--- config.mk ---
export PLATFORM = asap7
export DESIGN_NAME = cpu_sequencer
export DESIGN_NICKNAME = d
export VERILOG_FILES = /design/src/rtl/cpu_sequencer.sv
export SDC_FILE = /design/constraint.sdc
export NUM_CORES = 1
export LEC_CHECK = 0
export ABC_AREA = 1
export ABC_CLOCK_PERIOD_IN_PS = 330
export BUFFER_PORTS_ARGS = -buffer_cell BUFx4_ASAP7_75t_R
export CORE_ASPECT_RATIO = 1.25
export CORE_MARGIN = 2.5
export CORE_UTILIZATION = 59
export CORNER = TC
export CTS_BUF_LIST = BUFx8_ASAP7_75t_R
export CTS_CLUSTER_DIAMETER = 8
export CTS_CLUSTER_SIZE = 40
export DETAILED_ROUTE_END_ITERATION = 12
export MAX_ROUTING_LAYER = M5
export PLACE_DENSITY = 0.83
export SYNTH_ARGS = -nofsm -noshare
export SYNTH_HDL_FRONTEND = slang
export SYNTH_SLANG_ARGS = --single-unit
--- constraint.sdc ---
# times in ps, capacitances in fF
create_clock -name clk -period 330 [get_ports clk]
set_input_delay 33 -clock clk [delete_from_list [all_inputs] [get_ports clk]]
set_output_delay 33 -clock clk [all_outputs]
set_load 2 [all_outputs]
--- src/rtl/cpu_sequencer.sv ---
// Multicycle CPU control sequencer: one-hot phase bus FETCH/DECODE/EXEC_k/PC_INC with halt and memory fault handling.
// Latency: 4 cycles per instruction with zero-wait memory (FETCH, DECODE, EXEC, PC_INC); each mem_rdy-low cycle adds one.
// Backpressure: stalls in FETCH or memory EXEC while mem_rdy is low; en low takes effect only at the PC_INC boundary.
//
// Ports:
//   clk, rst       rising-edge clock, synchronous active-high reset
//   en             run enable, sampled in IDLE and PC_INC
//   func, halt,    execute class, halt flag and memory-access flag from the
//   mem_op         decoder, all sampled in DECODE
//   mem_rdy        memory access complete
//   state          one-hot: [0]IDLE [1]FETCH [2]DECODE [3+k]EXEC_k
//                  [NFUNC+3]PC_INC [NFUNC+4]HALT [NFUNC+5]FAULT
//   mem_req        memory request (FETCH, and EXEC when latched mem_op=1)
//   busy, halted,  status flags
//   fault
//   instr_count    retired instructions, saturating
//
// Build option: define CPU_SEQUENCER_TIMEOUT_EN to enable the MEM_TIMEOUT
// fault. Without it the sequencer waits on mem_rdy forever and FAULT is
// never entered (its state bit and the fault output are constant 0).

module cpu_sequencer #(
    parameter int FUNC_W      = 2,
    parameter int MEM_TIMEOUT = 15,
    parameter int CNT_W       = 32
) (
    input  logic                    clk,
    input  logic                    rst,
    input  logic                    en,
    input  logic [FUNC_W-1:0]       func,
    input  logic                    halt,
    input  logic                    mem_op,
    input  logic                    mem_rdy,
    output logic [(2**FUNC_W)+5:0]  state,
    output logic                    mem_req,
    output logic                    busy,
    output logic                    halted,
    output logic                    fault,
    output logic [CNT_W-1:0]        instr_count
);

    localparam int NFUNC    = 2**FUNC_W;
    localparam int B_PC_INC = NFUNC + 3;
    localparam int B_HALT   = NFUNC + 4;
    localparam int B_FAULT  = NFUNC + 5;

    generate
        if (MEM_TIMEOUT < 1 || MEM_TIMEOUT > 255) begin : g_bad_timeout
            $error("cpu_sequencer: MEM_TIMEOUT must be in 1..255");
        end
    endgenerate

    // The EXEC_k bits are not separate FSM states: one EXEC phase plus the
    // latched func selects which bit of the bus is lit.
    typedef enum logic [2:0] {
        PH_IDLE,
        PH_FETCH,
        PH_DECODE,
        PH_EXEC,
        PH_PC_INC,
        PH_HALT,
        PH_FAULT
    } phase_t;

    phase_t              phase, phase_nxt;
    logic [FUNC_W-1:0]   func_q, func_nxt;
    logic                mem_op_q, mem_op_nxt;
    logic                retire;
    logic                timeout_hit;

`ifdef CPU_SEQUENCER_TIMEOUT_EN
    localparam logic [7:0] TO_LAST = 8'(MEM_TIMEOUT - 1);

    logic [7:0] wait_cnt, wait_nxt;
    logic       mem_wait;

    // wait_cnt counts completed no-ready cycles of the current access; it is
    // zero on entry to every access because it clears whenever no wait is
    // in progress, so FETCH and EXEC each get the full MEM_TIMEOUT budget.
    assign mem_wait    = mem_req && !mem_rdy;
    assign timeout_hit = (wait_cnt == TO_LAST);

    always_comb begin
        wait_nxt = 8'd0;
        if (mem_wait && !timeout_hit) begin
            wait_nxt = wait_cnt + 8'd1;
        end
    end

    always_ff @(posedge clk) begin
        if (rst) begin
            wait_cnt <= 8'd0;
        end else begin
            wait_cnt <= wait_nxt;
        end
    end
`else
    assign timeout_hit = 1'b0;
`endif

    always_ff @(posedge clk) begin
        if (rst) begin
            phase       <= PH_IDLE;
            func_q      <= '0;
            mem_op_q    <= 1'b0;
            instr_count <= '0;
        end else begin
            phase    <= phase_nxt;
            func_q   <= func_nxt;
            mem_op_q <= mem_op_nxt;
            if (retire && (instr_count != {CNT_W{1'b1}})) begin
                instr_count <= instr_count + CNT_W'(1);
            end
        end
    end

    always_comb begin
        phase_nxt  = phase;
        func_nxt   = func_q;
        mem_op_nxt = mem_op_q;
        retire     = 1'b0;
        mem_req    = 1'b0;
        busy       = 1'b1;
        halted     = 1'b0;
        fault      = 1'b0;

        case (phase)
            PH_IDLE: begin
                busy = 1'b0;
                if (en) begin
                    phase_nxt = PH_FETCH;
                end
            end
            PH_FETCH: begin
                mem_req = 1'b1;
                // mem_rdy is tested first so it wins in the timeout cycle
                if (mem_rdy) begin
                    phase_nxt = PH_DECODE;
                end else if (timeout_hit) begin
                    phase_nxt = PH_FAULT;
                end
            end
            PH_DECODE: begin
                func_nxt   = func;
                mem_op_nxt = mem_op;
                phase_nxt  = halt ? PH_HALT : PH_EXEC;
            end
            PH_EXEC: begin
                mem_req = mem_op_q;
                if (!mem_op_q || mem_rdy) begin
                    phase_nxt = PH_PC_INC;
                end else if (timeout_hit) begin
                    phase_nxt = PH_FAULT;
                end
            end
            PH_PC_INC: begin
                retire    = 1'b1;
                phase_nxt = en ? PH_FETCH : PH_IDLE;
            end
            PH_HALT: begin
                busy   = 1'b0;
                halted = 1'b1;
            end
            PH_FAULT: begin
                busy = 1'b0;
`ifdef CPU_SEQUENCER_TIMEOUT_EN
                fault = 1'b1;
`endif
            end
            default: begin
                phase_nxt = PH_IDLE;
            end
        endcase
    end

    // One-hot bus decoded purely from registered phase and latched func.
    always_comb begin
        state           = '0;
        state[0]        = (phase == PH_IDLE);
        state[1]        = (phase == PH_FETCH);
        state[2]        = (phase == PH_DECODE);
        for (int k = 0; k < NFUNC; k++) begin
            state[3 + k] = (phase == PH_EXEC) && (func_q == FUNC_W'(k));
        end
        state[B_PC_INC] = (phase == PH_PC_INC);
        state[B_HALT]   = (phase == PH_HALT);
`ifdef CPU_SEQUENCER_TIMEOUT_EN
        state[B_FAULT]  = (phase == PH_FAULT);
`else
        state[B_FAULT]  = 1'b0;
`endif
    end

endmodule
# == Word-level counts from Yosys, hierarchy flattened ==
# Cells that the tools add are included.
# op_classes
n_addsub,1
multipliers,0
div_mod_pow,0
magnitude_cmp,0
n_eq_ne,13
n_shift,0
n_mux,10
n_bitwise,1
reduce_logical,12
# ops
op,n
$add 32x1->32 const B,1
$ne 32x32->1 const B,1
$pmux 3 s6,1
$mux 3,4
$eq 3x3->1 const B,3
$eq 3x2->1 const B,2
$ne 2x2->1 const B,3
$logic_and 1x1->1,5
$eq 2x2->1 const B,2
$mux 1,4
$reduce_and 4->1,1
$eq 3x1->1 const B,1
$logic_not 3->1,1
$reduce_or 3->1,1
$eq 2x1->1 const B,1
$logic_not 2->1,1
$pmux 1 s2,1
$reduce_or 2->1,1
$logic_not 1->1,1
$logic_or 1x1->1,1
$not 1->1,1
# totals
register_bits,38
latch_bits,0
ramBits,0
mem_bits_ro,0
inputBits,8
elab_cells,41
memories,0

# == Longest topological paths before layout ==
# Gate-level depths: netlist of the first run.
# depth
ltp_word,4
ltp_mapped,10

# == Least setup slack after synthesis of the first run ==
# OpenSTA, ideal clock, no wires.
# synth_timing
path_kind,reg2reg
startpoint,register instr_count[0]
endpoint,register instr_count[13]
setup_time_ps,20.1
arrival_ps,264.4
t_required_ps,309.9
setup_slack_ps,45.6
path_stages_with_launch,9
n_path_buf,1
synth_period_minus_slack_ps,284.4
cell_sequence,DFFHQNx1 -> NOR2x2 -> NAND2x2 -> NOR2x2 -> NAND2x2 -> NOR2x2 -> BUFx6f -> OA21x2 -> NOR2x2
# synth_via
elab_chain_len,2
# synth_rtl
item,line,text
from (decl),39,output logic [CNT_W-1:0] instr_count
from (signal assigned),112,instr_count <= instr_count + CNT_W'(1);
branches (longest 2 deep; another with $add 32x1->32),--,
# Parallel ways; which one is timed is not known.
# A chain may end at the register's enable or synchronous reset.

# == Final worst setup path of the first run ==
# layout_timing
startpoint,register instr_count[0]
endpoint,register instr_count[19]
# The elaborated chain is that of the path after synthesis.

==> results of run 1 <==
-- worst reg2reg max path, stage by stage (launching register included) --
cell      delay (ps)
DFFHQNx1          72
NOR2x2            28
NAND2x2           29
NOR2x2            26
NAND2x2           23
NOR2x2            31
BUFx6f            36
NOR2x1            24
AND2x2            27
NOR2x2            10
-- flip-flops by register name, indices dropped and copies added (netlist names) --
| name | flops |
|---|---|
| func_q | 2 |
| mem_op_q | 1 |
| instr_count | 32 |
| phase | 3 |
-- synth_stat cells, drive strengths merged --
library cell and number:
NAND2 58, BUF 18, NOR2 87, AND2 9, NAND3 9, INV 67, AND3 5, AND5 4
AOI211 1, OAI22 1, DFFHQN 38, AO21 3, AOI21 20, OR4 6, OA211 5, NOR3 6
XOR2 4, AND4 2, OA21 9, OAI21 29, TIELO 1
-- cell families after synthesis --
group	count (synthesis)	synth area share [%]
and+or+nand+nor	186	44.1
DFF	38	25.3
other	1	0.0998
AOI/OAI and AO/OA	68	17.8
buffers and inverters	85	11.2
xor gates and xnor gates	4	1.46
-- per-layer routing --
layer	wire length, µm	GRT usage, %	vias up	share of wire, %
M6	0	-	0	0
M2	296	11.3	1575	34
M7	0	-	-	0
M5	18	1.24	0	2.1
M4	106	3.36	27	12
M1	-	-	1284	-
M3	456	13.1	130	52
-- path summary, 6_finish.rpt --
check / end / cells after the start / start
worst max-delay path: instr_count[19]$_SDFFE_PP0P_ / 9 / instr_count[0]$_SDFFE_PP0P_
worst min-delay path: instr_count[1]$_SDFFE_PP0P_ / 2 / rst
worst max register to register: instr_count[19]$_SDFFE_PP0P_ / 9 / instr_count[0]$_SDFFE_PP0P_
worst min register to register: instr_count[31]$_SDFFE_PP0P_ / 1 / instr_count[31]$_SDFFE_PP0P_
-- cell type report --
class | instances | area [µm²] | area share (%)
inverters | 67 | 3.02 | 5.86
well taps | 68 | 1.98 | 3.85
clock buffers | 6 | 1.05 | 2.04
flip-flops and latches | 38 | 11.1 | 21.5
multi-input cells | 258 | 27.8 | 53.9
tie cells | 2 | 0.0875 | 0.170
repair buffers | 62 | 6.40 | 12.4
clock inverters | 2 | 0.102 | 0.198
-- stage by stage --
step | util (%) | std cells | area [µm²] | hold WS, ps | power (W)
2_1_floorplan | - | 383 | 43.9 | 56.1 | 0.000222
3_3_place_gp | 71.5 | 495 | 50.3 | 58.4 | 0.000240
3_5_place_dp | 71.5 | 495 | 50.3 | 59.0 | 0.000241
4_1_cts | 73.2 | 503 | 51.5 | 12.3 | 0.000348
5_1_grt | 73.2 | 503 | 51.5 | 11.5 | 0.000357
6_report | 73.2 | 503 | 51.5 | 12.5 | 0.000347
-- power groups by stage --
stage	registers [W]	clock network, W	logic (W)
floorplan	0.000154	0	0.0000673
global placement	0.000156	0	0.0000847
detailed placement	0.000156	0	0.0000851
CTS	0.000151	0.000111	0.0000855
global route	0.000151	0.000116	0.0000896
finish	0.000151	0.000111	0.0000848
==> flow_metrics.env, run 1 <==
export IMPL_outcome="finished clean"
export IMPL_postCtsHoldBufs=0
export IMPL_core_area_um2=70.4
export IMPL_numCtsBuffers=5
export IMPL_cts_max_path_buffers=2
export IMPL_p_int_w=0.000245
export IMPL_synth_top_area_cell="DFFHQNx1"
export IMPL_rsz0062_at_grt="false"
export IMPL_worstPathMaxFanout=17
export IMPL_yosysWarnings=1
export IMPL_fin_nets=442
export IMPL_rrSetupSlack_ps=19
export IMPL_dpl_worst_slack_ps=23.1
export IMPL_critPathKind="reg2reg"
export IMPL_crit_top_cell="NOR2x2"
export IMPL_start_kind="flop"
export IMPL_grt_pass1_wl_um=1470
export IMPL_clock_sinks=38
export IMPL_final_common_cell="NOR2x1"
export IMPL_power_leakage_nw=48.2
export IMPL_grt_max_degree=18
export IMPL_slew_headroom_pct=67.4
export IMPL_netlist_instances=382
export IMPL_timing_final_ws_setup_ps=19.0
export IMPL_critPathRequiredTime_ps=373
export IMPL_seq_area_frac_synth_pct=25.3
export IMPL_clockPowerShare_pct=31.9
export IMPL_fill_cells=392
export IMPL_p_per_area_nw_per_um2=6730
export IMPL_io_pins=54
export IMPL_overflow=0
export IMPL_area_growth_synth_to_final_pct=17.5
export IMPL_critPathArrivalTime_ps=354
export IMPL_gp_congestion=0.598
export IMPL_tightest_slew_ps=104
export IMPL_cp_buffers_inverters=1
export IMPL_drtPass1Iterations=4
export IMPL_grt_pass1_vias=3050
export IMPL_layout_common_cells="65 x NOR2x1, 64 x INVx1, 51 x NAND2x1, 51 x BUFx4, 38 x DFFHQNx1"
export IMPL_fin_setup_tns_ps=0
export IMPL_cts_tree="done"
export IMPL_slew_violations=0
export IMPL_wirelength_um=877
export IMPL_grt_use_total_pct=7.82
export IMPL_viasPerCell=6.00
export IMPL_drive_gt1_share_pct=30.3
export IMPL_wl_per_cell_um=1.74
export IMPL_synth_area_top_cells="DFFHQNx1 25%, NOR2x1 13%, NAND2x1 10%, OAI21x1 7.7%, NOR2x2 7.3%"
export IMPL_initial_core_util_pct=62.3
export IMPL_io_buffers=51
export IMPL_cts_resized=0
export IMPL_fp_dieW_um=12.7
export IMPL_postCtsSetupRepairBufs=0
export IMPL_synth_seq_cells=38
export IMPL_dp_hpwl_um=755
export IMPL_seqPwrFrac_pct=43.6
export IMPL_period_share_pct=94.3
export IMPL_maxCapViolCount=0
export IMPL_cts_root_buffer_cell="BUFx8"
export IMPL_die_area_um2=186
export IMPL_fmax_ghz=3.22
export IMPL_vias=3016
export IMPL_synth_top_cell_area_share_pct=25.3
export IMPL_ir_worst_vdd_uv=2470
export IMPL_drtIter0Drc=50
export IMPL_cpPeakStageDelay_ps=72
export IMPL_ant_nets=0
export IMPL_end_kind="flop"
export IMPL_power_frac_comb_pct=24.5
export IMPL_antennaDiodeCount=0
export IMPL_row_count=34
export IMPL_crit_family="simple AND/OR/NAND/NOR gates"
export IMPL_critPathSlowestCell="DFFHQNx1"
export IMPL_hp_class="in2reg"
export IMPL_setup_violations=0
export IMPL_switching_share_pct=29.2
export IMPL_worstPathCellList="NOR2x2 > NAND2x2 > NOR2x2 > NAND2x2 > NOR2x2 > BUFx6f > NOR2x1 > AND2x2 > NOR2x2"
export IMPL_yosysUniqueCellTypes=31
export IMPL_path_clk_slew_ps=16
export IMPL_cts_htree_levels=2
export IMPL_synth_area_per_cell_um2=0.115
export IMPL_period_minus_slack_ps=311
export IMPL_fp_dieH_um=14.6
export IMPL_clock_skew_ps=2.57
export IMPL_drc=0
export IMPL_p_switching_w=0.000101
export IMPL_clk_latency_ps=48
export IMPL_synth_area_um2=43.8
export IMPL_final_hold_viol_count=0
No activity file was read; power rests on OpenSTA's default activity.
==> run 2: changes to the inputs <==
ABC_AREA = unset   (was 1)
CORE_UTILIZATION = 57   (was 59)
==> flow_metrics.env, run 2 <==
export IMPL_vias=2541
export IMPL_drtIter0Drc=111
export IMPL_gp_congestion=0.603
export IMPL_largest_register="instr_count"
export IMPL_synth_compound_gate_area_share_pct=15.3
export IMPL_critPathArrivalTime_ps=353
export IMPL_wirelength_um=733
export IMPL_synth_area_per_cell_um2=0.118
export IMPL_synth_common_cells="45 x INVx1, 38 x DFFHQNx1, 24 x OR3x1"
export IMPL_clock_sinks=38
export IMPL_io_buffers=51
export IMPL_worstPathMaxFanout=6
export IMPL_grt_pass1_vias=2427
export IMPL_area_growth_synth_to_final_pct=29.3
export IMPL_setup_violations=0
export IMPL_cts_root_buffer_cell="BUFx8"
export IMPL_end_kind="flop"
export IMPL_ys_flop_type="DFFHQNx1"
export IMPL_synth_area_top_cells="DFFHQNx1 35%, OR3x1 6.6%, INVx1 6.2%, XNOR2x2 5.5%, AND3x1 5.5%"
export IMPL_numCtsBuffers=5
export IMPL_grt_pass1_wl_um=1190
export IMPL_ir_worst_vdd_uv=3010
export IMPL_row_count=30
export IMPL_cts_max_path_buffers=2
export IMPL_drc=0
export IMPL_postCtsSetupRepairBufs=0
export IMPL_fin_nets=354
export IMPL_seq_area_frac_synth_pct=34.7
export IMPL_maxCapViolCount=0
export IMPL_period_minus_slack_ps=319
export IMPL_ff_latch_area_um2=11.1
export IMPL_ant_nets=0
export IMPL_viasPerCell=6.27
export IMPL_overflow=0
export IMPL_cpPeakStageDelay_ps=67
export IMPL_synthXorXnorAreaFrac_pct=5.52
export IMPL_rsz0062_at_grt="false"
export IMPL_drive_gt1_share_pct=40.9
export IMPL_synth_top_cell_area_share_pct=34.7
export IMPL_worstPathCellList="OR4x1 > OR4x1 > OR5x1 > BUFx3 > OA21x2 > NOR3x1"
export IMPL_synth_async_sr_flop_share_pct=0
export IMPL_synthAdderAreaFrac_pct=0
export IMPL_crit_top_cell="OR4x1"
export IMPL_placed_cell_area_um2=40.3
export IMPL_tightest_slew_ps=64.7
export IMPL_netlist_instances=271
export IMPL_dp_hpwl_um=604
export IMPL_initial_core_util_pct=59.4
export IMPL_fp_dieW_um=11.7
export IMPL_wl_per_cell_um=1.81
export IMPL_critPathSlowestCell="OR5x1"
export IMPL_p_per_area_nw_per_um2=6820
export IMPL_cts_resized=0
export IMPL_fill_cells=288
export IMPL_synth_top_area_cell="DFFHQNx1"
export IMPL_synth_comb_area_leader="simple AND/OR/NAND/NOR gates"
export IMPL_grt_use_total_pct=7.54
export IMPL_multi_input_area_um2=17.5
export IMPL_clock_skew_ps=2.29
export IMPL_largest_reg_flops=32
export IMPL_drtPass1Iterations=2
export IMPL_hp_class="in2reg"
export IMPL_cts_tree="done"
export IMPL_design_area_um2=41.3
export IMPL_slew_headroom_pct=79.8
export IMPL_outcome="finished clean"
export IMPL_wl_m3_um=363
export IMPL_period_share_pct=96.6
export IMPL_critPathKind="reg2reg"
export IMPL_die_area_um2=156
export IMPL_synth_most_common_cell="INVx1"
export IMPL_path_clk_slew_ps=14
export IMPL_final_common_cell="BUFx4"
export IMPL_m4_wirelength_um=86
export IMPL_cts_htree_levels=2
export IMPL_synth_seq_cells=38
export IMPL_final_hold_viol_count=0
export IMPL_critPathRequiredTime_ps=364
export IMPL_grt_max_degree=25
export IMPL_power_leakage_nw=46.5
export IMPL_antennaDiodeCount=0
export IMPL_core_area_um2=53.8
export IMPL_yosysUniqueCellTypes=26
export IMPL_reg_top3="instr_count (32), phase (3), func_q (2)"
export IMPL_fmax_ghz=3.14
export IMPL_start_kind="flop"
export IMPL_fp_dieH_um=13.4
export IMPL_slew_violations=0
export IMPL_wl_m2_um=256
export IMPL_yosysWarnings=1
export IMPL_fin_setup_tns_ps=0
export IMPL_synth_simple_gate_area_share_pct=34.0
export IMPL_synth_area_um2=32.0
export IMPL_io_pins=54
export IMPL_clk_latency_ps=48
export IMPL_layout_common_cells="51 x BUFx4, 45 x INVx1, 38 x DFFHQNx1, 30 x BUFx3, 24 x OR3x1"
export IMPL_postCtsHoldBufs=0
[run 2: cell types whose count changed in the layout (fill, tap and decap cells not counted), sizes merged, moves of 19 or more]
cell / delta
BUF: +19
INV: -23
NAND2: -48
NOR2: -77
OAI21: -22
OR3: +24
[run 2: final cells by class]
| class | instances | share of cell area, % |
|---|---|---|
| Multi-Input combinational cell | 172 | 42.4 |
| Tap cell | 60 | 4.23 |
| Tie cell | 2 | 0.212 |
| Sequential cell | 38 | 26.8 |
| Timing Repair Buffer | 81 | 18.9 |
| Inverter | 46 | 4.90 |
| Clock buffer | 6 | 2.54 |
[run 2: final timing paths]
path	startpoint	to	depth (start not counted)	slack, ps
max	instr_count[2]$_SDFFE_PP0P_	instr_count[23]$_SDFFE_PP0P_	6	11
min	rst	phase[1]$_SDFFE_PP0P_	2	13
max reg2reg	instr_count[2]$_SDFFE_PP0P_	instr_count[23]$_SDFFE_PP0P_	6	11
min reg2reg	instr_count[31]$_SDFFE_PP0P_	instr_count[31]$_SDFFE_PP0P_	1	57
[run 2: worst max-delay path: cells and delay by family (launching register included)]
family          cells  cell delay (ps)
compound gates      1               27
simple gates        4              191
buf+inv             1               32
flops               1               53
[run 2: through the flow]
stage | total power (W) | cells | worst slack, ps | util [%] | hold slack (ps)
after CTS | 0.000284 | 405 | 12.5 | 76.9 | 12.8
after global routing | 0.000289 | 405 | 3.12 | 76.9 | 13.8
final | 0.000282 | 405 | 11.2 | 76.9 | 13.2
after detailed placement | 0.000183 | 399 | 10.4 | 74.9 | 57.4
after global placement | 0.000182 | 399 | 10.3 | 74.9 | 56.2
after floorplan | 0.000172 | 272 | 4.96 | - | 50.6
[run 2: metal layers]
metal	GRT usage, %	up-vias	part of all wire [%]
M3	12.3	142	50
M1	-	1052	-
M4	3.02	25	12
M5	1.58	0	3.4
M6	-	0	0
M7	-	-	0
M2	11.1	1322	35
[run 2: kinds of logic after synthesis]
logic type | count (synthesis)
simple gates | 117
buf+inv | 60
compound gates | 44
flops | 38
other cells | 1
xor+xnor | 11
[run 2: where the power goes]
part / total, W / leakage, nW / switching [W] / internal, W
Clock: 0.000104 / 1.43 / 0.0000421 / 0.0000617
Sequential: 0.000142 / 8.32 / 0.00000172 / 0.000141
Combinational: 0.0000359 / 36.7 / 0.0000175 / 0.0000184
Total: 0.000282 / 46.5 / 0.0000614 / 0.000221
==> run 3: changes to the inputs <==
CORE_ASPECT_RATIO = 0.8   (was 1.25)
SETUP_SLACK_MARGIN = 15.0   (was unset)
==> flow_metrics.env, run 3 (same netlist as run 2, synthesis figures left out) <==
export IMPL_outcome="finished clean"
export IMPL_wl_m2_um=266
export IMPL_setup_violations=0
export IMPL_ant_nets=0
export IMPL_drtIter0Drc=71
export IMPL_fp_dieH_um=11.7
export IMPL_critPathKind="reg2reg"
export IMPL_drtPass1Iterations=3
export IMPL_cts_htree_levels=2
export IMPL_fp_dieW_um=13.4
export IMPL_io_buffers=51
export IMPL_rsz0062_at_grt="false"
export IMPL_stdcell_count=388
export IMPL_layout_common_cells="51 x BUFx4, 45 x INVx1, 38 x DFFHQNx1, 24 x OR3x1, 24 x BUFx3"
export IMPL_overflow=0
export IMPL_cts_tree="done"
export IMPL_slew_headroom_pct=71.7
export IMPL_critPathSlowestCell="OR4x2"
export IMPL_fmax_ghz=3.23
export IMPL_clock_skew_ps=2.43
export IMPL_path_clk_slew_ps=15
export IMPL_grt_pass1_wl_um=1200
export IMPL_ir_worst_vdd_uv=2850
export IMPL_cpPeakStageDelay_ps=61
export IMPL_grt_pass1_vias=2463
export IMPL_largest_reg_flops=32
export IMPL_final_common_cell="BUFx4"
export IMPL_wl_per_cell_um=1.95
export IMPL_rrSetupSlack_ps=20
export IMPL_gp_congestion=0.605
export IMPL_io_pins=54
export IMPL_drc=0
export IMPL_place_inst=380
export IMPL_vias=2612
export IMPL_start_kind="flop"
export IMPL_power_leakage_nw=45.8
export IMPL_reg_top3="instr_count (32), phase (3), func_q (2)"
export IMPL_maxCapViolCount=0
export IMPL_cp_buffers_inverters=0
export IMPL_die_area_um2=156
export IMPL_slew_violations=0
export IMPL_fin_hold_ws_ps=13.8
export IMPL_numCtsBuffers=5
export IMPL_viasPerCell=6.73
export IMPL_postCtsHoldBufs=0
export IMPL_row_count=24
export IMPL_grt_use_total_pct=7.58
export IMPL_wirelength_um=757
export IMPL_fin_setup_tns_ps=0
export IMPL_cts_max_path_buffers=2
export IMPL_cts_root_buffer_cell="BUFx8"
export IMPL_wl_m3_um=358
export IMPL_worstPathMaxFanout=7
export IMPL_ff_latch_area_um2=11.1
export IMPL_area_growth_synth_to_final_pct=27.3
export IMPL_post_route_util_pct=75.5
export IMPL_worstPathCellList="OR4x1 > OR3x1 > OR4x2 > AND3x1 > OR2x2 > OA211x2"
export IMPL_clock_sinks=38
export IMPL_hp_class="in2reg"
export IMPL_tightest_slew_ps=90.6
export IMPL_clk_latency_ps=47
export IMPL_m4_wirelength_um=103
export IMPL_drive_gt1_share_pct=40.9
export IMPL_final_hold_viol_count=0
export IMPL_critPathRequiredTime_ps=373
export IMPL_critPathArrivalTime_ps=352
export IMPL_period_share_pct=93.9
export IMPL_fin_nets=349
export IMPL_fill_cells=290
export IMPL_grt_max_degree=19
export IMPL_crit_family="simple AND/OR/NAND/NOR gates"
export IMPL_dp_hpwl_um=614
export IMPL_initial_core_util_pct=59.3
export IMPL_largest_register="instr_count"
export IMPL_multi_input_area_um2=17.6
export IMPL_antennaDiodeCount=0
export IMPL_period_minus_slack_ps=310
export IMPL_core_area_um2=53.9
export IMPL_p_per_area_nw_per_um2=6940
export IMPL_end_kind="flop"
[run 3: cell types whose count changed in the layout (fill, tap and decap cells not counted), sizes merged]
cell  before  now
BUF       87   82
[run 3: routing by layer]
metal  share of wire [%]  vias to the layer above  GRT usage, %
M7                     0                        -             -
M6                     0                        0             -
M5                   3.7                        0          1.38
M4                    14                       35          3.23
M3                    47                      186          11.1
M2                    35                     1349          12.7
M1                     -                     1042             -
[run 3: cell type report]
cell class	instances	area share, %
tap	48	3.44
clock buffer	6	2.58
sequential	38	27.2
tie	2	0.215
timing repair buffer	76	18.3
multi-input combinational	172	43.3
inverter	46	4.98
[run 3: repair_timing]
item	in CTS	in global routing
pin swaps	0	2
gates resized for setup	1	1
setup buffers	0	2
endpoints found under the setup margin	1	6
[run 3: final timing paths]
path                                                   start                           end  cells past startpoint
worst min register to register   instr_count[9]$_SDFFE_PP0P_   instr_count[9]$_SDFFE_PP0P_                      1
worst min-delay path                                     rst  instr_count[31]$_SDFFE_PP0P_                      2
worst max register to register  instr_count[27]$_SDFFE_PP0P_  instr_count[22]$_SDFFE_PP0P_                      6
worst max-delay path            instr_count[27]$_SDFFE_PP0P_  instr_count[22]$_SDFFE_PP0P_                      6
[run 3: power breakdown]
part	switching, W	internal, W
combinational	0.0000174	0.0000181
clock	0.0000427	0.0000617
sequential	0.00000180	0.000141
total	0.0000619	0.000220
[run 3: stage by stage]
step                instance area, µm²  setup slack (ps)  power [W]
floorplan                         32.1              13.7   0.000172
global placement                  39.5              17.0   0.000182
detailed placement                39.5              12.7   0.000182
CTS                               40.5              16.2   0.000282
global route                      40.7              14.7   0.000288
finish                            40.7              20.1   0.000282
